===== src/rtl/vdp_cpu_port.sv =====
// Z80-side VDP port: two-byte control word, VRAM/CRAM/register writes,
// VRAM read-ahead buffer and status reads.
//
// state      | meaning
// IDLE       | accepting CPU strobes
// PF_ISSUE   | vram_re driven at the read-ahead address
// PF_CAPTURE | vram_rdata captured into rbuf, addr advanced
module vdp_cpu_port (
    input  logic        clk,
    input  logic        rst_L,
    input  logic        cpu_wr,
    input  logic        cpu_rd,
    input  logic        port_sel,
    input  logic [7:0]  cpu_din,
    output logic [7:0]  cpu_dout,
    output logic        port_busy,
    output logic [13:0] vram_addr,
    output logic [7:0]  vram_wdata,
    output logic        vram_we,
    output logic        vram_re,
    input  logic [7:0]  vram_rdata,
    output logic [4:0]  cram_addr,
    output logic [5:0]  cram_wdata,
    output logic        cram_we,
    output logic        reg_we,
    output logic [3:0]  reg_num,
    output logic [7:0]  reg_data,
    input  logic [7:0]  status_in,
    output logic        status_clr
);

    typedef enum logic [1:0] {
        IDLE       = 2'd0,
        PF_ISSUE   = 2'd1,
        PF_CAPTURE = 2'd2
    } state_t;

    state_t      state, state_nxt;
    logic [13:0] addr;
    logic [1:0]  code;
    logic [7:0]  latch;
    logic        second;
    logic [7:0]  rbuf;

    logic take_wr, take_rd, ctrl_second, pf_start;

    // Strobes arriving during a read-ahead are dropped; a write wins over a read.
    assign take_wr     = (state == IDLE) && cpu_wr;
    assign take_rd     = (state == IDLE) && cpu_rd && !cpu_wr;
    assign ctrl_second = take_wr && port_sel && second;
    assign pf_start    = (ctrl_second && (cpu_din[7:6] == 2'b00)) || (take_rd && !port_sel);

    assign port_busy = (state != IDLE);
    assign vram_re   = (state == PF_ISSUE);

    always_ff @(posedge clk or negedge rst_L) begin
        if (!rst_L) state <= IDLE;
        else        state <= state_nxt;
    end

    always_comb begin
        state_nxt = state;
        case (state)
            IDLE:       if (pf_start) state_nxt = PF_ISSUE;
            PF_ISSUE:   state_nxt = PF_CAPTURE;
            PF_CAPTURE: state_nxt = IDLE;
            default:    state_nxt = IDLE;
        endcase
    end

    always_ff @(posedge clk or negedge rst_L) begin
        if (!rst_L) begin
            addr       <= '0;
            code       <= '0;
            latch      <= '0;
            second     <= 1'b0;
            rbuf       <= '0;
            cpu_dout   <= '0;
            vram_addr  <= '0;
            vram_wdata <= '0;
            vram_we    <= 1'b0;
            cram_addr  <= '0;
            cram_wdata <= '0;
            cram_we    <= 1'b0;
            reg_we     <= 1'b0;
            reg_num    <= '0;
            reg_data   <= '0;
            status_clr <= 1'b0;
        end else begin
            vram_we    <= 1'b0;
            cram_we    <= 1'b0;
            reg_we     <= 1'b0;
            status_clr <= 1'b0;

            if (take_wr && port_sel) begin
                if (!second) begin
                    latch      <= cpu_din;
                    addr[7:0]  <= cpu_din;
                    second     <= 1'b1;
                end else begin
                    code   <= cpu_din[7:6];
                    addr   <= {cpu_din[5:0], latch};
                    second <= 1'b0;
                    if (cpu_din[7:6] == 2'b10) begin
                        reg_we   <= 1'b1;
                        reg_num  <= cpu_din[3:0];
                        reg_data <= latch;
                    end
                    if (cpu_din[7:6] == 2'b00)
                        vram_addr <= {cpu_din[5:0], latch};
                end
            end else if (take_wr) begin
                second <= 1'b0;
                rbuf   <= cpu_din;
                addr   <= addr + 14'd1;
                if (code == 2'b11) begin
                    cram_we    <= 1'b1;
                    cram_addr  <= addr[4:0];
                    cram_wdata <= cpu_din[5:0];
                end else begin
                    vram_we    <= 1'b1;
                    vram_addr  <= addr;
                    vram_wdata <= cpu_din;
                end
            end else if (take_rd) begin
                second <= 1'b0;
                if (port_sel) begin
                    cpu_dout   <= status_in;
                    status_clr <= 1'b1;
                end else begin
                    cpu_dout  <= rbuf;
                    vram_addr <= addr;
                end
            end

            if (state == PF_CAPTURE) begin
                rbuf <= vram_rdata;
                addr <= addr + 14'd1;
            end
        end
    end

endmodule


===== config.mk =====
export PLATFORM = asap7
export DESIGN_NAME = vdp_cpu_port
export DESIGN_NICKNAME = d
export VERILOG_FILES = /design/src/rtl/vdp_cpu_port.sv
export SDC_FILE = /design/constraint.sdc
export NUM_CORES = 1
export LEC_CHECK = 0
export ABC_AREA = 1
export CORE_MARGIN = 1.2
export CORE_UTILIZATION = 40
export CORNER = TC
export CTS_CLUSTER_DIAMETER = 30
export DETAILED_ROUTE_END_ITERATION = 8
export DONT_BUFFER_PORTS = 1
export PLACE_DENSITY = 0.61
export SLEW_MARGIN = 25
export SYNTH_ARGS = -nofsm -noshare
export SYNTH_HDL_FRONTEND = slang
export SYNTH_SLANG_ARGS = --single-unit

===== constraint.sdc =====
# times in ps, capacitances in fF
create_clock -name clk -period 240 [get_ports clk]
set_input_delay 60 -clock clk [delete_from_list [all_inputs] [get_ports clk]]
set_output_delay 60 -clock clk [all_outputs]
set_load 0.5 [all_outputs]

===== asap7_excerpts/config.mk =====
# From asap7/config.mk (excerpt)
# A value set with ?= is a default, which the design's own settings replace.
export DONT_USE_CELLS          = *x1p*_ASAP7* *xp*_ASAP7*
export DONT_USE_CELLS          += SDF* ICG*
export PLACE_DENSITY ?= 0.60
export MIN_ROUTING_LAYER       ?= M2
export MIN_CLK_ROUTING_LAYER   ?= M4
export MAX_ROUTING_LAYER       ?= M7

===== asap7_excerpts/tech.lef =====
# From asap7/lef/asap7_tech_1x_201209.lef (excerpt)
LAYER M1
  TYPE ROUTING ;
  DIRECTION VERTICAL ;
  PITCH 0.036 ;
  WIDTH 0.018 ;
END M1
LAYER M2
  TYPE ROUTING ;
  DIRECTION HORIZONTAL ;
  WIDTH 0.018 ;
  PITCH 0.045 0.036 ;
END M2
LAYER M3
  TYPE ROUTING ;
  DIRECTION VERTICAL ;
  PITCH 0.036 ;
  WIDTH 0.018 ;
END M3
LAYER M4
  TYPE ROUTING ;
  DIRECTION HORIZONTAL ;
  PITCH 0.048 ;
  WIDTH 0.024 ;
END M4
LAYER M5
  TYPE ROUTING ;
  DIRECTION VERTICAL ;
  PITCH 0.048 ;
  WIDTH 0.024 ;
END M5
LAYER M6
  TYPE ROUTING ;
  DIRECTION HORIZONTAL ;
  PITCH 0.064 ;
  WIDTH 0.032 ;
END M6
LAYER M7
  TYPE ROUTING ;
  DIRECTION VERTICAL ;
  PITCH 0.064 ;
  WIDTH 0.032 ;
  TYPE ROUTING ;
  DIRECTION VERTICAL ;
END M7
# From asap7/lef/asap7sc7p5t_28_R_1x_220121a.lef (excerpt)
SITE asap7sc7p5t
  CLASS CORE ;
  SIZE 0.054 BY 0.270 ;
END asap7sc7p5t

===== asap7_excerpts/setRC.tcl =====
# From asap7/setRC.tcl (excerpt)
# Resistance in kohm and capacitance in fF, per um of wire. Final timing uses extracted values instead.
set_layer_rc -layer M2 -resistance 4.62311E-02 -capacitance 1.84542E-01
set_layer_rc -layer M3 -resistance 3.63251E-02 -capacitance 1.53955E-01
set_layer_rc -layer M4 -resistance 2.03083E-02 -capacitance 1.89434E-01
set_layer_rc -layer M5 -resistance 1.93005E-02 -capacitance 1.71593E-01
set_layer_rc -layer M6 -resistance 1.18619E-02 -capacitance 1.76146E-01
set_layer_rc -layer M7 -resistance 1.25311E-02 -capacitance 1.47030E-01
set_wire_rc -signal -resistance 3.23151E-02 -capacitance 1.73323E-01
set_wire_rc -clock -resistance 5.13971E-02 -capacitance 1.44549E-01

===== asap7_excerpts/cells.lib =====
/* Excerpt of the cell library that the flow read, with its values unchanged. It holds, for a
   selection of cell families, the type with the most total area after synthesis (run 1). It also
   covers part of the worst setup path after synthesis (run 1). Delay tables are given for some arcs
   of that path, cut to the rows and columns near its slews and loads. Of an arc's conditions, only
   those that set its delay on the path are kept. Further tables are examples, with their first few
   index points only. All files have the units and conditions of the first. Everything else is left
   out. */
/* asap7/lib/NLDM/asap7sc7p5t_INVBUF_RVT_TT_nldm_220122.lib.gz */
library (asap7sc7p5t_INVBUF_RVT_TT_nldm_211120) {
  delay_model : table_lookup;
  capacitive_load_unit (1,ff);
  leakage_power_unit : "1pW";
  time_unit : "1ps";
  voltage_unit : "1V";
  nom_temperature : 25;
  nom_voltage : 0.7;
  operating_conditions (PVT_0P7V_25C) {
    process : 1;
    temperature : 25;
    voltage : 0.7;
  }
  lu_table_template (delay_template_7x7_x1) {
    variable_1 : input_net_transition;
    variable_2 : total_output_net_capacitance;
  }
  cell (BUFx2_ASAP7_75t_R) {
    area : 0.0729;
    pin (Y) {
      direction : output;
      function : "A";
      max_capacitance : 92.16;
      timing () {
        related_pin : "A";
        timing_sense : positive_unate;
        timing_type : combinational;
        cell_rise (delay_template_7x7_x1) {
          index_1 ("5, 10, 20");
          index_2 ("2.88, 5.76, 11.52");
          values ( \
            "20.4947, 26.5415, 38.1179", \
            "22.2233, 28.3809, 39.8884", \
            "25.515, 31.5351, 43.0399" \
          );
        }
      }
    }
    pin (A) {
      direction : input;
      capacitance : 0.534279;
    }
  }
  cell (BUFx3_ASAP7_75t_R) {
    area : 0.08748;
    pin (Y) {
      direction : output;
      function : "A";
      max_capacitance : 92.16;
      timing () {
        related_pin : "A";
        timing_sense : positive_unate;
        timing_type : combinational;
        cell_rise (delay_template_7x7_x1) {
          index_1 ("10, 20, 40");
          index_2 ("5.76, 11.52");
          values ( \
            "23.7218, 31.6066", \
            "26.961, 34.7612", \
            "32.3295, 40.228" \
          );
        }
      }
    }
    pin (A) {
      direction : input;
      capacitance : 0.62959;
    }
  }
}
/* asap7/lib/NLDM/asap7sc7p5t_OA_RVT_TT_nldm_211120.lib.gz */
library (asap7sc7p5t_OA_RVT_TT_nldm_211120) {
  lu_table_template (delay_template_7x7_x1) {
    variable_1 : input_net_transition;
    variable_2 : total_output_net_capacitance;
  }
  cell (OAI21x1_ASAP7_75t_R) {
    area : 0.11664;
    leakage_power () {
      value : 140.085;
    }
    pin (Y) {
      direction : output;
      function : "(!A1 * !A2) + (!B)";
      max_capacitance : 46.08;
      timing () {
        related_pin : "B";
        timing_sense : negative_unate;
        timing_type : combinational;
        when : "(!A1 * A2)";
        cell_rise (delay_template_7x7_x1) {
          index_1 ("10, 20");
          index_2 ("0.72, 1.44, 2.88");
          values ( \
            "7.60253, 9.22537, 12.1412", \
            "10.0604, 12.2765, 15.8883" \
          );
        }
      }
    }
    pin (A1) {
      direction : input;
      capacitance : 1.1124;
    }
    pin (A2) {
      direction : input;
      capacitance : 0.952497;
    }
    pin (B) {
      direction : input;
      capacitance : 1.25069;
    }
  }
}
/* asap7/lib/NLDM/asap7sc7p5t_SEQ_RVT_TT_nldm_220123.lib */
library (asap7sc7p5t_SEQ_RVT_TT_nldm_220123) {
  lu_table_template (delay_template_7x7) {
    variable_1 : input_net_transition;
    variable_2 : total_output_net_capacitance;
  }
  power_lut_template (passive_power_template_7x1) {
    variable_1 : input_transition_time;
  }
  cell (DFFASRHQNx1_ASAP7_75t_R) {
    area : 0.37908;
    leakage_power () {
      value : 288.555;
    }
    pin (QN) {
      direction : output;
      function : "IQN";
      max_capacitance : 46.08;
      timing () {
        related_pin : "CLK";
        timing_sense : non_unate;
        timing_type : rising_edge;
        cell_rise (delay_template_7x7) {
          index_1 ("5, 10, 20");
          index_2 ("1.44, 2.88, 5.76");
          values ( \
            "56.4726, 65.0016, 79.1087", \
            "58.1956, 66.7304, 80.8384", \
            "61.5683, 70.0939, 84.197" \
          );
        }
      }
    }
    pin (CLK) {
      direction : input;
      capacitance : 0.462899;
      internal_power () {
        when : "(!D * !RESETN * !SETN * !QN)";
        rise_power (passive_power_template_7x1) {
          index_1 ("5, 10, 20");
          values ( \
            "0.267014, 0.264108, 0.259228" \
          );
        }
      }
    }
    pin (D) {
      direction : input;
      capacitance : 0.561679;
    }
    pin (RESETN) {
      direction : input;
      capacitance : 0.73979;
    }
    pin (SETN) {
      direction : input;
      capacitance : 1.07945;
    }
    ff (IQN,IQNN) {
      clear : "!SETN";
      clocked_on : "CLK";
      next_state : "!D";
      preset : "!RESETN";
    }
  }
}
/* asap7/lib/NLDM/asap7sc7p5t_SIMPLE_RVT_TT_nldm_211120.lib.gz */
library (asap7sc7p5t_SIMPLE_RVT_TT_nldm_211120) {
  lu_table_template (delay_template_7x7_x1) {
    variable_1 : input_net_transition;
    variable_2 : total_output_net_capacitance;
  }
  cell (AND3x1_ASAP7_75t_R) {
    area : 0.08748;
    pin (Y) {
      direction : output;
      function : "(A * B * C)";
      max_capacitance : 46.08;
      timing () {
        related_pin : "A";
        timing_sense : positive_unate;
        timing_type : combinational;
        cell_rise (delay_template_7x7_x1) {
          index_1 ("10, 20, 40");
          index_2 ("0.72, 1.44");
          values ( \
            "23.199, 27.0287", \
            "26.0651, 29.7847", \
            "30.938, 34.7693" \
          );
        }
      }
    }
    pin (A) {
      direction : input;
      capacitance : 0.589755;
    }
    pin (B) {
      direction : input;
      capacitance : 0.553015;
    }
    pin (C) {
      direction : input;
      capacitance : 0.55229;
    }
  }
  cell (AND4x1_ASAP7_75t_R) {
    area : 0.10206;
    pin (Y) {
      direction : output;
      function : "(A * B * C * D)";
      max_capacitance : 46.08;
      timing () {
        related_pin : "B";
        timing_sense : positive_unate;
        timing_type : combinational;
        cell_rise (delay_template_7x7_x1) {
          index_1 ("40, 80, 160");
          index_2 ("0.72, 1.44, 2.88");
          values ( \
            "35.6354, 39.8292, 46.6872", \
            "42.0412, 46.3338, 53.5603", \
            "51.1618, 55.6198, 62.8849" \
          );
        }
      }
    }
    pin (A) {
      direction : input;
      capacitance : 0.59462;
    }
    pin (B) {
      direction : input;
      capacitance : 0.552521;
    }
    pin (C) {
      direction : input;
      capacitance : 0.549304;
    }
    pin (D) {
      direction : input;
      capacitance : 0.567779;
    }
  }
  cell (NAND2x1_ASAP7_75t_R) {
    area : 0.08748;
    pin (Y) {
      direction : output;
      function : "(!A) + (!B)";
      max_capacitance : 46.08;
      timing () {
        related_pin : "B";
        timing_sense : negative_unate;
        timing_type : combinational;
        cell_fall (delay_template_7x7_x1) {
          index_1 ("20, 40");
          index_2 ("0.72, 1.44");
          values ( \
            "10.2158, 13.1088", \
            "12.9037, 16.8992" \
          );
        }
      }
    }
    pin (A) {
      direction : input;
      capacitance : 0.990183;
    }
    pin (B) {
      direction : input;
      capacitance : 0.990331;
    }
  }
  cell (NOR2x1_ASAP7_75t_R) {
    area : 0.08748;
    leakage_power () {
      value : 82.0628;
    }
    pin (Y) {
      direction : output;
      function : "(!A * !B)";
      max_capacitance : 46.08;
    }
    pin (A) {
      direction : input;
      capacitance : 1.00136;
    }
    pin (B) {
      direction : input;
      capacitance : 1.01718;
    }
  }
}

## Word level (Yosys, flattened, before mapping)

Cells that the tools add are included.

| word-level totals | value |
|---|---|
| register bits | 92 |
| input bits | 29 |
| word-level logic and storage cells | 92 |

| operators by class | value |
|---|---|
| add/sub/neg operators | 1 |
| equality and inequality tests | 11 |
| muxes and demuxes | 35 |
| bitwise operators | 3 |
| reductions and logical operators | 24 |

Operator list:

| kind | number |
|---|---|
| $mux 14 | 10 |
| $mux 8 | 5 |
| $mux 1 | 17 |
| $add 14x1->14 const B | 1 |
| $reduce_and 3->1 | 4 |
| $logic_and 1x1->1 | 7 |
| $eq 2x2->1 const B | 3 |
| $mux 6 | 1 |
| $ne 2x2->1 const B | 3 |
| $reduce_and 2->1 | 3 |
| $reduce_bool 3->1 | 2 |
| $reduce_and 5->1 | 1 |
| $logic_not 2->1 | 2 |
| $pmux 2 s2 | 1 |
| $reduce_bool 2->1 | 2 |
| $ne 3x1->1 const B | 1 |
| $ne 3x2->1 const B | 1 |
| $ne 3x3->1 const B | 1 |
| $not 1->1 | 3 |
| $eq 2x1->1 const B | 1 |
| $logic_not 1->1 | 2 |
| $mux 2 | 1 |
| $ne 2x1->1 const B | 1 |
| $logic_or 1x1->1 | 1 |

## Longest topological paths before layout

Gate-level depths: netlist (run 1).

| logic depth | value |
|---|---|
| depth in word-level cells | 8 |
| depth in mapped cells | 9 |
| gate-level depth less buffers | 7 |

## Worst setup path after synthesis (run 1)

OpenSTA, ideal clock, no wires.

| timing | value |
|---|---|
| path type | register -> register |
| from | reg state[0] |
| to | reg reg_data[5] |
| library setup time | 26.9 ps |
| arrival | 246.8 ps |
| data required time | 213.1 ps |
| path slack | -33.8 ps |
| cell stages (with the launch flop) | 8 |
| period minus slack after synthesis | 273.8 ps |
| path through | DFFASRHQNx1 AND4x1 BUFx2 AND3x1 BUFx3 BUFx3 NAND2x1 OAI21x1 |

| on the way | value |
|---|---|
| cells in the longest elaborated chain, start to end | 4 |

RTL lines:

| what | line | RTL |
|---|---|---|
| start, declared | 38 | `state_t state, state_nxt;` |
| start signal, assigned | 58 | `else state <= state_nxt;` |
| $logic_not 2->1 | 48 | `assign take_wr = (state == IDLE) && cpu_wr;` |
| $logic_and 1x1->1 | 48 |  |
| $logic_and 1x1->1 | 95 | `if (take_wr && port_sel) begin` |
| $reduce_and 3->1 (no line) | -- |  |
| end signal, assigned | 107 | `reg_data <= latch;` |
| end, declared | 27 | `output logic [7:0] reg_data,` |

Every way passes these cells.
A chain may end at the register's enable or synchronous reset.

## Worst setup path in the final report (run 1)

| timing | value |
|---|---|
| from | reg state[1] |
| to | reg addr[2] |

| on the way | value |
|---|---|
| cells in the longest elaborated chain, start to end | 5 |

RTL lines:

| what | line | RTL |
|---|---|---|
| $logic_not 2->1 | 48 |  |
| $logic_and 1x1->1 | 48 |  |
| $logic_and 1x1->1 | 95 |  |
| $mux 14 | 95 |  |
| $mux 14 | 136 | `if (state == PF_CAPTURE) begin` |
| end signal, assigned | 98 | `addr[7:0] <= cpu_din;` |
| end signal, assigned | 102 | `addr <= {cpu_din[5:0], latch};` |
| end signal, assigned | 138 | `addr <= addr + 14'd1;` |
| end, declared | 39 | `logic [13:0] addr;` |

Parallel ways exist; a longest one is shown, timed or not.

## Cells and area after synthesis (run 1), for the excerpt's cell types

Instances and area:

| cell type | number | area of all instances (um^2) |
|---|---|---|
| DFFASRHQNx1 | 92 | 34.875 |
| NOR2x1 | 84 | 7.348 |
| OAI21x1 | 48 | 5.599 |
| NAND2x1 | 44 | 3.849 |
| AND3x1 | 14 | 1.225 |
| BUFx3 | 11 | 0.962 |
| BUFx2 | 8 | 0.583 |
| AND4x1 | 1 | 0.102 |
| types not in the excerpt (19) | 237 | 19.537 |
| total | 539 | 74.081 |

## Slew, load and delay along the worst setup path after synthesis (run 1)

OpenSTA, ideal clock, no wires.

| start of the path | value |
|---|---|
| path type | register -> register |
| clock arrival at the launching flip-flop | 0.0 ps |

Arc by arc:

| cell type | timing arc | edges | input slew (ps) | load (fF) | cell delay (ps) |
|---|---|---|---|---|---|
| DFFASRHQNx1 | CLK to QN | rise to rise | 0.0 | 5.24 | 74.8 |
| AND4x1 | B to Y | rise to rise | 58.9 | 0.53 | 37.6 |
| BUFx2 | A to Y | rise to rise | 13.9 | 4.22 | 26.4 |
| AND3x1 | A to Y | rise to rise | 22.4 | 0.63 | 26.2 |
| BUFx3 | A to Y | rise to rise | 13.3 | 6.20 | 25.4 |
| BUFx3 | A to Y | rise to rise | 22.3 | 9.78 | 33.0 |
| NAND2x1 | B to Y | rise to fall | 32.7 | 1.25 | 14.6 |
| OAI21x1 | B to Y | fall to rise | 16.9 | 0.56 | 8.9 |

| at the end point | value |
|---|---|
| arrival | 246.8 ps |
| data required time | 213.1 ps |
| path slack | -33.8 ps |

==> results.md, run 1 <==
- The flow ran to the end, but the final reports show violations.
- The checks that failed: setup timing.
- The die covers approximately 260 um^2.
- After synthesis, the largest family of logic cells by area is compound AO/OA/AOI/OAI gates.
- In this run the critical register-to-register path is captured at addr[2].
- The antenna diode count is 0.
- After layout, the minimum clock period comes to between 200 and 300 ps.
- The routed wire length is between 1500 and 2000 um.
- The proportion of power drawn by the clock network is about 17%.
- The worst setup path is launched from a register.
- The sequential cell area fraction in the yosys report is 47.1%.
- The detail route stage leaves a number of antenna-violating nets equal to 0.
- The routed via count is 5200.
- The total I/O pin count is 88.
- At the end of the flow, the number of nets in the layout was about 740.
- The switching power summed over all nets is roughly 0.61 mW.
- Based on the critical path, the design can be clocked at up to around 3700 MHz.
- After layout, the worst path uses 111% of the clock period.
- The y dimension of the die is ~16 um.
- Of the cells placed in the final design, the portion with a size suffix greater than 1 is roughly a quarter.
- The max-slew violation count is 0.
- The maximum clock insertion buffer count is 2.
- The synthesized netlist occupies a cell area of ~74 um^2.
- After synthesis, the netlist uses 27 different library cells.
- The worst setup path is of the register to register kind.
- Across the run, the number of max-cap violations was 0.
- The count of input and output buffers is 0.
- The placed cell count is about 750.
- Summed over all layers, the global routing overflow is 0.
- Summing the areas of all and, or, nand and nor instances in the mapped netlist gives 21.0% of the synthesized area.
- The filler cells instantiated in the layout total 938.
- The hold path startpoint is status_in[4].
- The worst voltage drop across the vdd grid is slightly above 4 mV.
- The cell with the largest stage delay on the worst path is DFFASRHQNx1_ASAP7_75t_R.
- The clock slew at the register clock pins of the worst setup and hold paths is a little under 30 ps.
- The worst setup skew after layout is between 5 and 6 ps.
- The share of the synthesized area in compound gates (AO/OA/AOI/OAI) is a little over a fifth.
- The arrival time at the worst endpoint is 316 ps.
- The transition at the pin with the smallest max-transition slack is between 200 and 300 ps.
- After Yosys synthesis, XOR and XNOR cells account for less than 1% of the synthesized area.
- Headroom to the max-slew limit came out at 20.4%.
- The synthesized area divided by synthesized cell count is roughly 0.14 um^2.
- Setup repair after global routing could not meet its margin everywhere.
- The number of warnings issued by yosys is 1.
- The worst hold path was traced through 3 stages.
- For the worst flop-to-flop path, the logic depth is 10.
- The number of hold-slack violations in the final timing report was 0.
- The CTS tree is done.
- The depth of the CTS H-tree is 3.
- The primary flip-flop cell chosen by synthesis mapping is DFFASRHQNx1_ASAP7_75t_R.
- Clock tree synthesis found a total of 92 sinks.
- The maximum number of pins on one net before global-route repair is 93.
- The first-pass detailed-route iteration total is 4.
- The cell count after synthesis came out at between 500 and 600.
- The area of placed instances is 83.8 um^2.
- For this design the static power due to leakage is roughly 66 nW.
- Of the total synthesized cell area, the portion taken by full adders, half adders and majority gates is 0%.
- Across all setup checks in the final design, the least slack found is -27.4 ps.
- The element type at the critical path end is a register.
- The via density per instance is around 6.4.
- The initial standard-cell utilization of the core is between 40% and 50%.
- Dividing total power by cell area gives a power density of between 15000 and 20000 mW/mm^2.
- In this run the critical register-to-register path is launched from state[1].
- The critical path starts at state[1].
- The number of remaining DRC errors is 0.
- The number of clock buffers inserted by TritonCTS is 9.
- The async set-or-reset flop fraction in the synthesized netlist is 100%.
- The worst min-delay path class is primary input to register.
- The routed wirelength normalized by instance count is approximately 2.1 um.
- The internal portion of the total power is a little over 1 mW.
- The clock tree root driver cell is BUFx4_ASAP7_75t_R.
- The highest net fanout along the worst path is 4.
- The global routing usage summed across all routing layers is under 10%.
- The HPWL after detailed placement is about 1200 um.
- Setup violations remaining at the end of the flow were counted as slightly below 90.
- The region available for standard cell placement spans approximately 180 um^2.
- The flip-flop and latch count after synthesis is between 90 and 100.
- The part of the total power dissipated in sequential elements is approximately 44%.
- Walking the worst path, the cells encountered are BUFx3, NAND2x2, NOR2x2, NAND2x2, BUFx6f, NAND2x2, INVx3, BUFx6f, AOI22x1, NAND2x1.
- The global-route wire length before repair is around 2500 um.
- The via count of the first global-routing pass was ~4700.
- The combinational share of power is a little under 40%.
- In this run switching power makes up a little under two fifths of total power.
- The clock latency on the worst-skew pair is around 67 ps.
- The post-layout instance count excluding filler cells is slightly above 800.
- The congestion estimate from routability-driven global placement came to around 0.53.
- In this run the core area contains 49 standard-cell rows.
- The most common cell type on the critical path is NAND2x2_ASAP7_75t_R.
- At the worst endpoint, the required time is about 290 ps.
- From left edge to right edge, the die measures between 15 and 20 um.
- The finished cells cover 92.8 um^2.
- The highest cell delay on the worst timing path is roughly 70 ps.
- The detailed router's first-iteration violation count is about 110.
- The setup TNS after final layout is -1306 ps.
- For hold timing, the worst endpoint is cpu_dout[4].
- The slack of the worst reg-to-reg path is -27 ps.
- Relative to the synthesized area, the layout overhead comes to 25.2%.
==> critical path, delay by kind of cell (launching register included) <==
family / cells / cell delay (ps)
buffers and inverters: 4 / 84
and+or+nand+nor: 5 / 81
DFF: 1 / 68
AOI/OAI and AO/OA: 1 / 13
==> sequential cells by signal (all words and copies together) (netlist names), 2 cells and up <==
| name | count |
|---|---|
| addr | 14 |
| reg_num | 4 |
| rbuf | 8 |
| reg_data | 8 |
| code | 2 |
| vram_addr | 14 |
| latch | 8 |
| cram_wdata | 6 |
| cpu_dout | 8 |
| state | 2 |
| vram_wdata | 8 |
| cram_addr | 5 |
==> cell type report <==
cell class	count	area, um^2	area share [%]
multi-input combinational	325	34.2	36.8
sequential	92	34.9	37.6
clock buffer	12	1.37	1.48
tie	92	4.02	4.34
inverter	95	4.27	4.61
clock inverter	4	0.569	0.613
tap	98	2.86	3.08
timing repair buffer	99	10.6	11.4
==> cell families after synthesis <==
group	count (synthesis)
xor gates and xnor gates	4
DFF	92
AOI/OAI and AO/OA	147
other	1
buffers and inverters	122
and+or+nand+nor	173
==> what timing repair did <==
action                                  CTS  global route
pin swaps                                 7            12
setup buffers                            11            16
hold buffers                             18             1
endpoints found under the setup margin   73            82
gates cloned                              4             6
hold endpoints to repair                122             2
==> worst max path at each step <==
stage | endpoint | slack (ps) | depth (start not counted)
3_3_place_gp | vram_addr[4] | -14 | 6
4_1_cts | vram_re | -23 | 2
6_report | addr[2] | -27 | 10
5_1_grt | rbuf[0] | -34 | 10
3_5_place_dp | vram_addr[4] | -17 | 6
2_1_floorplan | vram_addr[5] | -21 | 9
==> cell usage in the layout (no fill, tap or decap), types with 25 or more instances in the layout <==
| cell | instances |
|---|---|
| AO21x1_ASAP7_75t_R | 53 |
| AOI21x1_ASAP7_75t_R | 25 |
| BUFx3_ASAP7_75t_R | 45 |
| BUFx6f_ASAP7_75t_R | 25 |
| DFFASRHQNx1_ASAP7_75t_R | 92 |
| INVx1_ASAP7_75t_R | 91 |
| NAND2x1_ASAP7_75t_R | 37 |
| NOR2x1_ASAP7_75t_R | 70 |
| OAI21x1_ASAP7_75t_R | 48 |
| TIEHIx1_ASAP7_75t_R | 92 |
==> routing by layer <==
metal / vias to the layer above / routed length, um / track usage [%] / share of wire, %
M1: 1946 / - / - / -
M2: 2899 / 657 / 18.6 / 39
M3: 286 / 792 / 14.7 / 47
M4: 67 / 157 / 2.18 / 9.3
M5: 2 / 75 / 2.85 / 4.5
M6: 0 / 0 / 0 / 0
M7: - / 0 / 0 / 0
==> cells in the mapped netlist (2+ instances only) <==
cell | number | area [um^2]
BUFx4f_ASAP7_75t_R | 2 | 0.233
INVx2_ASAP7_75t_R | 2 | 0.117
NAND2x2_ASAP7_75t_R | 3 | 0.437
NOR2x1_ASAP7_75t_R | 84 | 7.35
BUFx6f_ASAP7_75t_R | 5 | 0.729
NOR2x2_ASAP7_75t_R | 4 | 0.583
OA21x2_ASAP7_75t_R | 5 | 0.510
AND2x2_ASAP7_75t_R | 11 | 0.962
AO21x1_ASAP7_75t_R | 53 | 4.64
AOI22x1_ASAP7_75t_R | 14 | 2.04
BUFx3_ASAP7_75t_R | 11 | 0.962
OR3x1_ASAP7_75t_R | 10 | 0.875
DFFASRHQNx1_ASAP7_75t_R | 92 | 34.9
AOI21x1_ASAP7_75t_R | 25 | 2.92
OAI21x1_ASAP7_75t_R | 48 | 5.60
NAND2x1_ASAP7_75t_R | 44 | 3.85
AND3x1_ASAP7_75t_R | 14 | 1.22
BUFx2_ASAP7_75t_R | 8 | 0.583
INVx1_ASAP7_75t_R | 93 | 4.07
XOR2x2_ASAP7_75t_R | 4 | 0.642
==> power groups by stage <==
stage,Clock [mW],Sequential [mW],Combinational (mW)
3_5_place_dp,0,0.733,0.575
6_report,0.274,0.721,0.637
2_1_floorplan,0,0.727,0.487
3_3_place_gp,0,0.730,0.571
5_1_grt,0.291,0.730,0.675
4_1_cts,0.277,0.721,0.615
==> through the flow <==
step | utilization [%] | setup WS, ps | total power, mW | hold slack (ps)
floorplan | - | -21.2 | 1.21 | 38.8
global placement | 46.7 | -14.0 | 1.30 | 44.9
detailed placement | 46.7 | -17.0 | 1.31 | 44.6
CTS | 49.9 | -22.9 | 1.61 | 4.06
global route | 51.7 | -33.5 | 1.70 | 1.87
finish | 51.7 | -27.4 | 1.63 | 5.32
Note: power is estimated with default switching activity, not from simulation.
==> run 2: changes to the inputs <==
--- a/config.mk
+++ b/config.mk
@@ -6,6 +6,7 @@
 export NUM_CORES = 1
 export LEC_CHECK = 0
 export ABC_AREA = 1
+export CORE_ASPECT_RATIO = 1.2
 export CORE_MARGIN = 1.2
 export CORE_UTILIZATION = 40
 export CORNER = TC
==> run 2 against run 1 <==
The run ends with hold timing, setup timing unresolved. Sequential share of layout area is 1.2 points lower. Die area is 0.12% higher. Global-route usage is 0.32 points higher. Register-to-register slack worse by 3 ps. Critical path type unchanged. Largest cell class is now multi-input gates.
==> results.md, run 2 (synthesis gave the netlist of run 1 again) <==
- Clock tree synthesis selected as its root buffer the cell BUFx4_ASAP7_75t_R.
- The fraction of M2 tracks used by global routing is 17.4% (-1.2 points).
- The setup TNS after final layout is -1420 ps (-114 ps).
- The worst min-delay path class is primary input to asynchronous set/reset pin.
- The global-route wire length before repair was 2640 um (+3.8%).
- The depth of the CTS H-tree is 3 (unchanged).
- The net count reported at finish is 741 (-0.27%).
- The worst setup skew after layout is 5.01 ps (-0.0178 ps).
- In the final layout, the registers with the most flip-flops are addr: 14 flops, vram_addr: 14 flops.
- The remaining max-slew budget at the tightest pin is 39.1% (+19 points).
- The flow ran to the end, but the final reports show violations.
- The total congestion overflow is 0 (unchanged).
- The layer flagged by global routing as most heavily used is M2.
- The antenna diode count came to 0 (unchanged).
- The portion of the clock cycle consumed by the worst path in the final layout is 113% (+1.4 points).
- The end of the worst register-to-register path is addr[12].
- The proportion of layout cells with a drive suffix above 1 came to 26.8% (+2.2 points).
- The max-slew violation count came to 0 (unchanged).
- The power per unit of standard cell area is 17400 mW/mm^2 (-0.80%).
- The leakage component of the power is 71.5 nW (+8.9%).
- TritonCTS built the clock tree.
- The final core utilization is 53.1% (+1.4 points).
- The total buffers and inverters traversed by the critical path is 2 (-2).
- The via count of the first global-routing pass is 4794 (+2.9%).
- The HPWL after detailed placement is 1190 um (+2.7%).
- The maximum number of pins on one net before global-route repair is 93 (unchanged).
- The clock slew at the register clock pins of the worst setup and hold paths came to 29 ps (about the same).
- Setup repair after global routing could not meet its margin everywhere.
- The worst hold margin is -1.85 ps (-7.17 ps).
- The clock latency on the worst-skew pair is 68 ps (about the same).
- The maximum clock frequency came to 3690 MHz (-1.3%).
- The number of hold-slack violations in the final timing report is 1 (+1).
- The M3 layer usage reported by global route is 16.7% (+2.0 points).
- The via density per instance came to 6.27 (-1.5%).
- The detailed router's first-iteration violation count is 62 (-42%).
- The maximum clock insertion buffer count is 2 (unchanged).
- The routed via count is 5170 (-0.58%).
- The total number of placement rows is 54 (+10%).
- The global routing usage on M4 is 2.90% (+0.72 points).
- The y dimension of the die was 17.3 um (+8.1%).
- The weighted congestion at the end of routability-driven global placement is 0.590 (+10%).
- The synthesis-to-finish area growth is 29.3%.
- The depth of the worst register-to-register path is 8 (-2).
- The path length in cells of the critical path is 8 (-2).
- The startpoint of the lowest-slack register-to-register path is state[0].
- The number of clock sinks was 92 (unchanged).
- The element type at the critical path end is a register.
- The final-layout fill cell count came to 954 (+1.7%).
- The routed wirelength normalized by instance count is 2.11 um (+2.4%).
- The die area is 257 um^2 (+0.12%).
- The placed cell count is 758 (+1.6%).
- The required time at the endpoint of the critical path is 289 ps (about the same).
- The number of maximum-capacitance constraint violations is 0 (unchanged).
- The final reports fail on hold timing, setup timing.
- The slack of the worst reg-to-reg path came to -31 ps (-3 ps).
- The width of the die is 14.8 um (-7.4%).
- Traced cell by cell, the critical path runs through NAND2x2, NOR2x2, BUFx6f, NAND2x2, OAI21x1, BUFx6f, AND2x4, AOI21x1.
- The minimum setup slack in the final design is -30.8 ps (-3.39 ps).
- The highest net fanout along the worst path was 6 (+2).
- The highest cell delay on the worst timing path is 79 ps (+11 ps).
- The arrival time at the worst endpoint is 320 ps (+4 ps).
- The count of final setup violators is 78 (-10%).
- The family with the most delay on the worst path is simple AND/OR/NAND/NOR gates.
- The worst slack at placement is -22.9 ps (-5.89 ps).
- The routed wire length is 1740 um (+3.4%).
- The placeable core region came to 180 um^2 (+0.54%).
- The total I/O pin count came to 88 (unchanged).
- The worst setup path is launched from a register.
- The remaining number of nets flagged by the antenna check after routing is 0 (unchanged).
- The transition at the pin with the smallest max-transition slack is 195 ps (-59.9 ps).
- The post-layout minimum cycle time is 271 ps (+3.39 ps).
- The worst voltage drop across the vdd grid is 4.55 mV (+13%).
- The number of clock buffers inserted by TritonCTS was 9 (unchanged).
- The global routing usage summed across all routing layers is 8.15% (+0.32 points).
- The first-pass detailed-route iteration total is 4 (unchanged).
- The count of input and output buffers came to 0 (unchanged).
- The number of remaining DRC errors came to 0 (unchanged).
- The cell with the largest stage delay on the worst path is DFFASRHQNx1_ASAP7_75t_R.
- The post-layout instance count excluding filler cells is 825 (+0.98%).
- The critical path in this run is classified as register to register.
- The overall power of the completed layout is 1.67 mW (+2.4%).
- Leaving out fill and tap cells, the most frequent cells in the layout are 92 x DFFASRHQNx1_ASAP7_75t_R, 92 x TIEHIx1_ASAP7_75t_R, 91 x INVx1_ASAP7_75t_R, 61 x NOR2x1_ASAP7_75t_R, 52 x AO21x1_ASAP7_75t_R.
- The initial standard-cell utilization of the core is 41.1% (-0.22 points).
-- run 2: cell count changes in the layout (fill, tap and decap cells not counted), sizes merged --
cell	previous run	this run
BUF	111	106
INV	98	99
NAND2	47	48
NOR2	88	89
-- run 2: where the power goes --
group          internal (mW)  total [mW]  switching (mW)
Combinational          0.306       0.655           0.349
Sequential             0.611       0.732           0.121
Clock                  0.116       0.284           0.169
Total                   1.03        1.67           0.638
-- run 2: final cells by class --
type / count / area, um^2 / share of cell area, %
Tie cell: 92 / 4.02 / 4.20
Timing Repair Buffer: 95 / 11.7 / 12.2
Inverter: 95 / 4.23 / 4.42
Clock inverter: 5 / 0.714 / 0.746
Tap cell: 108 / 3.15 / 3.29
Clock buffer: 11 / 1.33 / 1.39
Sequential cell: 92 / 34.9 / 36.4
Multi-Input combinational cell: 327 / 35.7 / 37.3
-- run 2: worst reg2reg max path: stages (launching register included) --
cell                     delay (ps)
DFFASRHQNx1_ASAP7_75t_R          79
NAND2x2_ASAP7_75t_R              26
NOR2x2_ASAP7_75t_R               17
BUFx6f_ASAP7_75t_R               21
NAND2x2_ASAP7_75t_R              20
OAI21x1_ASAP7_75t_R              24
BUFx6f_ASAP7_75t_R               28
AND2x4_ASAP7_75t_R               26
AOI21x1_ASAP7_75t_R              11
-- run 2: worst max-delay path by stage --
stage,startpoint,slack (ps),end
3_5_place_dp,state[0],-23,vram_addr[6]
6_report,state[0],-31,addr[12]
3_3_place_gp,state[0],-18,vram_addr[11]
5_1_grt,state[0],-38,port_busy
2_1_floorplan,state[0],-21,vram_addr[5]
4_1_cts,state[0],-31,port_busy
-- run 2: per-layer routing --
metal / part of all wire [%] / routed length [um]
M2: 36 / 631
M3: 50 / 872
M4: 8.6 / 150
M5: 4.9 / 86
M6: 0 / 0
M7: 0 / 0
-- run 2: what timing repair did --
action / CTS / global route
gates cloned: 11 / 5
hold endpoints to repair: 122 / 0
pin swaps: 7 / 21
setup endpoints to repair: 72 / 87
setup buffers: 13 / 7
hold buffers: 18 / 0
-- run 2: stage by stage --
| step | hold WS (ps) | cell area [um^2] |
|---|---|---|
| 5_1_grt | 0.769 | 95.8 |
| 3_5_place_dp | 42.8 | 84.6 |
| 4_1_cts | 3.39 | 92.8 |
| 3_3_place_gp | 43.0 | 84.6 |
| 2_1_floorplan | 38.8 | 80.1 |
| 6_report | -1.85 | 95.8 |
==> run 3: changes to the inputs <==
--- a/config.mk
+++ b/config.mk
@@ -10,6 +10,7 @@
 export CORE_MARGIN = 1.2
 export CORE_UTILIZATION = 40
 export CORNER = TC
+export CTS_BUF_LIST = BUFx8_ASAP7_75t_R
 export CTS_CLUSTER_DIAMETER = 30
 export DETAILED_ROUTE_END_ITERATION = 8
 export DONT_BUFFER_PORTS = 1
==> run 3 against run 2 <==
The flow finishes with violations (setup timing). Critical path depth fell by 4. Global-route usage fell by 0.38 points. Count of clock-buffer cells in the layout fell by 2. Non-clock buffer count fell by 20. Wire length fell by 7.0%. Sequential cell count did not move. Combinational power fell by 5.6%. Clock skew fell by 1.0 ps. Maximum frequency rose by 6.5%. Largest cell class is now sequential cells. Largest power group unchanged. Highest routed layer unchanged.
==> results.md, run 3 (synthesis gave the netlist of run 1 again) <==
- The combinational share of power is 37.3% (-1.9 points).
- The number of hold-slack violations in the final timing report is 0 (-1).
- The required time at the endpoint of the critical path was 180 ps (-109 ps).
- The count of input and output buffers was 0 (unchanged).
- The arrival time at the worst endpoint was 194 ps (-126 ps).
- The tree is rooted in a BUFx8_ASAP7_75t_R.
- The total congestion overflow is 0 (unchanged).
- The number of clock sinks was 92 (unchanged).
- The remaining number of nets flagged by the antenna check after routing was 0 (unchanged).
- The total number of placement rows is 54 (unchanged).
- Leaving out fill and tap cells, the most frequent cells in the layout are 92 x DFFASRHQNx1_ASAP7_75t_R, 92 x TIEHIx1_ASAP7_75t_R, 91 x INVx1_ASAP7_75t_R, 73 x NOR2x1_ASAP7_75t_R, 53 x AO21x1_ASAP7_75t_R.
- From synthesis to final layout, the design area changed by 24.6%.
- The detailed router's first-iteration violation count was 87 (+40%).
- The global-route wire length before repair is 2520 um (-4.5%).
- The HPWL after detailed placement was 1190 um (unchanged).
- The post-layout minimum cycle time came to 254 ps (-16.5 ps).
- The count of final setup violators is 61 (-22%).
- The slack of the worst reg-to-reg path is -14 ps (+17 ps).
- The part of the total power dissipated in sequential elements is 43.7% (about the same).
- The internal power contribution came to 1.04 mW (+0.59%).
- In this run the critical register-to-register path is launched from state[0].
- The proportion of layout cells with a drive suffix above 1 came to 22.3% (-4.5 points).
- The net count reported at finish is 719 (-3.0%).
- The switching portion of total power is 37.4% (-0.79 points).
- The maximum number of pins on one net before global-route repair came to 93 (unchanged).
- The maximum clock insertion buffer count is 2 (unchanged).
- The worst setup path is captured at an output port.
- The remaining max-slew budget at the tightest pin is 43.4% (+4.2 points).
- The run finished, with violations left.
- The worst voltage drop across the vdd grid is 4.44 mV (-2.5%).
- The end of the worst register-to-register path is addr[9].
- The weighted congestion at the end of routability-driven global placement is 0.590 (unchanged).
- TritonCTS built the clock tree.
- The leakage component of the power is 65.8 nW (-7.9%).
- The area of placed instances is 84.6 um^2 (unchanged).
- The proportion of power drawn by the clock network is 19.1% (+2.1 points).
- The kind of launch point of the worst setup path is a register.
- The maximum clock frequency is 3930 MHz (+6.5%).
- The placeable core region is 180 um^2 (unchanged).
- The via density per instance is 6.22 (-0.82%).
- The hold-critical path depth is 2.
- The width of the die is 14.8 um (unchanged).
- The worst hold margin is 1.24 ps (+3.09 ps).
- The final core utilization is 51.2% (-1.9 points).
- The routed wirelength normalized by instance count is 2.02 um (-4.5%).
- In this run the most critical hold path is launched from status_in[2].
- The depth of the CTS H-tree is 3 (unchanged).
- The routed wire length was 1620 um (-7.0%).
- The max-slew violation count is 0 (unchanged).
- The via count of the first global-routing pass was 4631 (-3.4%).
- The largest registers in the layout are addr: 14 flops, vram_addr: 14 flops.
- The setup TNS after final layout is -561 ps (+859 ps).
- The final-layout fill cell count came to 959 (+0.52%).
- The switching power summed over all nets is 0.621 mW (-2.7%).
- The global routing usage summed across all routing layers is 7.77% (-0.38 points).
- The depth of the worst register-to-register path is 8 (unchanged).
- The setup path with the least slack is of type register to output port.
- The worst setup skew after layout is 3.98 ps (-1.03 ps).
- The y dimension of the die is 17.3 um (unchanged).
- The portion of the clock cycle consumed by the worst path in the final layout is 106% (-6.9 points).
- The power per unit of standard cell area is 18000 mW/mm^2 (+3.0%).
- The initial standard-cell utilization of the core was 41.1% (unchanged).
- The minimum setup slack in the final design is -14.3 ps (+16.5 ps).
- The end point of the most critical hold path is cpu_dout[2].
- The number of remaining DRC errors is 0 (unchanged).
- The path class of the tightest hold or removal check is primary input to register.
- The first-pass detailed-route iteration total is 2 (-2).
- The clock slew at the register clock pins of the worst setup and hold paths is 20 ps (-9 ps).
- The number of clock buffers inserted by TritonCTS is 9 (unchanged).
- The routed via count came to 4991 (-3.5%).
- The number of maximum-capacitance constraint violations is 0 (unchanged).
- The clock latency on the worst-skew pair is 57 ps (-11 ps).
- The antenna diode count was 0 (unchanged).
- The highest net fanout along the worst path is 3 (-3).
- The transition at the pin with the smallest max-transition slack was 181 ps (-13.5 ps).
- The total I/O pin count was 88 (unchanged).
- Setup repair after global routing could not meet its margin everywhere.
- The checks that failed: setup timing.
- The post-layout instance area was 92.3 um^2 (-3.6%).
- The die area came to 257 um^2 (unchanged).
## run 3: cell types whose count changed in the layout (fill, tap and decap cells not counted), sizes merged
cell / change
OR2: -1
INV: +2
NOR2: -1
BUF: -22
## run 3: layout make-up
type	count	area, um^2	area share [%]
multi-input combinational	325	34.5	37.4
inverter	95	4.24	4.60
tap	108	3.15	3.41
clock inverter	7	0.831	0.900
timing repair buffer	75	9.08	9.84
tie	92	4.02	4.36
clock buffer	9	1.57	1.71
sequential	92	34.9	37.8
## run 3: repair_timing
action	CTS	global route
hold buffers	2	4
cloned	7	1
setup buffers	13	3
setup endpoints to repair	71	86
hold endpoints to repair	93	4
pin swaps	15	11
## run 3: worst max-delay path, stage by stage (launching register included)
cell	delay, ps
DFFASRHQNx1_ASAP7_75t_R	62
BUFx3_ASAP7_75t_R	25
NAND2x2_ASAP7_75t_R	15
BUFx6f_ASAP7_75t_R	22
BUFx6f_ASAP7_75t_R	15
## run 3: routing by layer
metal	wire length (um)	vias to the layer above	share of wire, %	GRT usage, %
M4	140	77	8.6	2.98
M7	0	-	0	0
M3	790	244	49	15.5
M2	607	2772	37	16.8
M1	-	1898	-	-
M6	0	0	0	0
M5	80	0	4.9	2.75
## run 3: power groups by stage
stage / clock, mW / sequential (mW) / combinational (mW)
3_3_place_gp: 0 / 0.733 / 0.571
3_5_place_dp: 0 / 0.735 / 0.577
6_report: 0.316 / 0.725 / 0.618
5_1_grt: 0.338 / 0.735 / 0.657
2_1_floorplan: 0 / 0.727 / 0.487
4_1_cts: 0.321 / 0.725 / 0.616
## run 3: worst max-delay path by stage
| stage | depth (start not counted) | from | to | slack [ps] |
|---|---|---|---|---|
| 6_report | 4 | state[0] | port_busy | -14 |
| 5_1_grt | 10 | state[0] | vram_addr[13] | -23 |
| 4_1_cts | 4 | state[0] | port_busy | -15 |
| 3_5_place_dp | 9 | state[0] | vram_addr[6] | -23 |
| 3_3_place_gp | 9 | state[0] | vram_addr[11] | -18 |
| 2_1_floorplan | 9 | state[0] | vram_addr[5] | -21 |
## run 3: through the flow
stage          instances  worst slack (ps)  power (mW)
6_report             803             -14.3        1.66
5_1_grt              803             -22.8        1.73
4_1_cts              796             -14.9        1.66
3_5_place_dp         758             -22.9        1.31
3_3_place_gp         758             -18.2        1.30
2_1_floorplan        630             -21.2        1.21
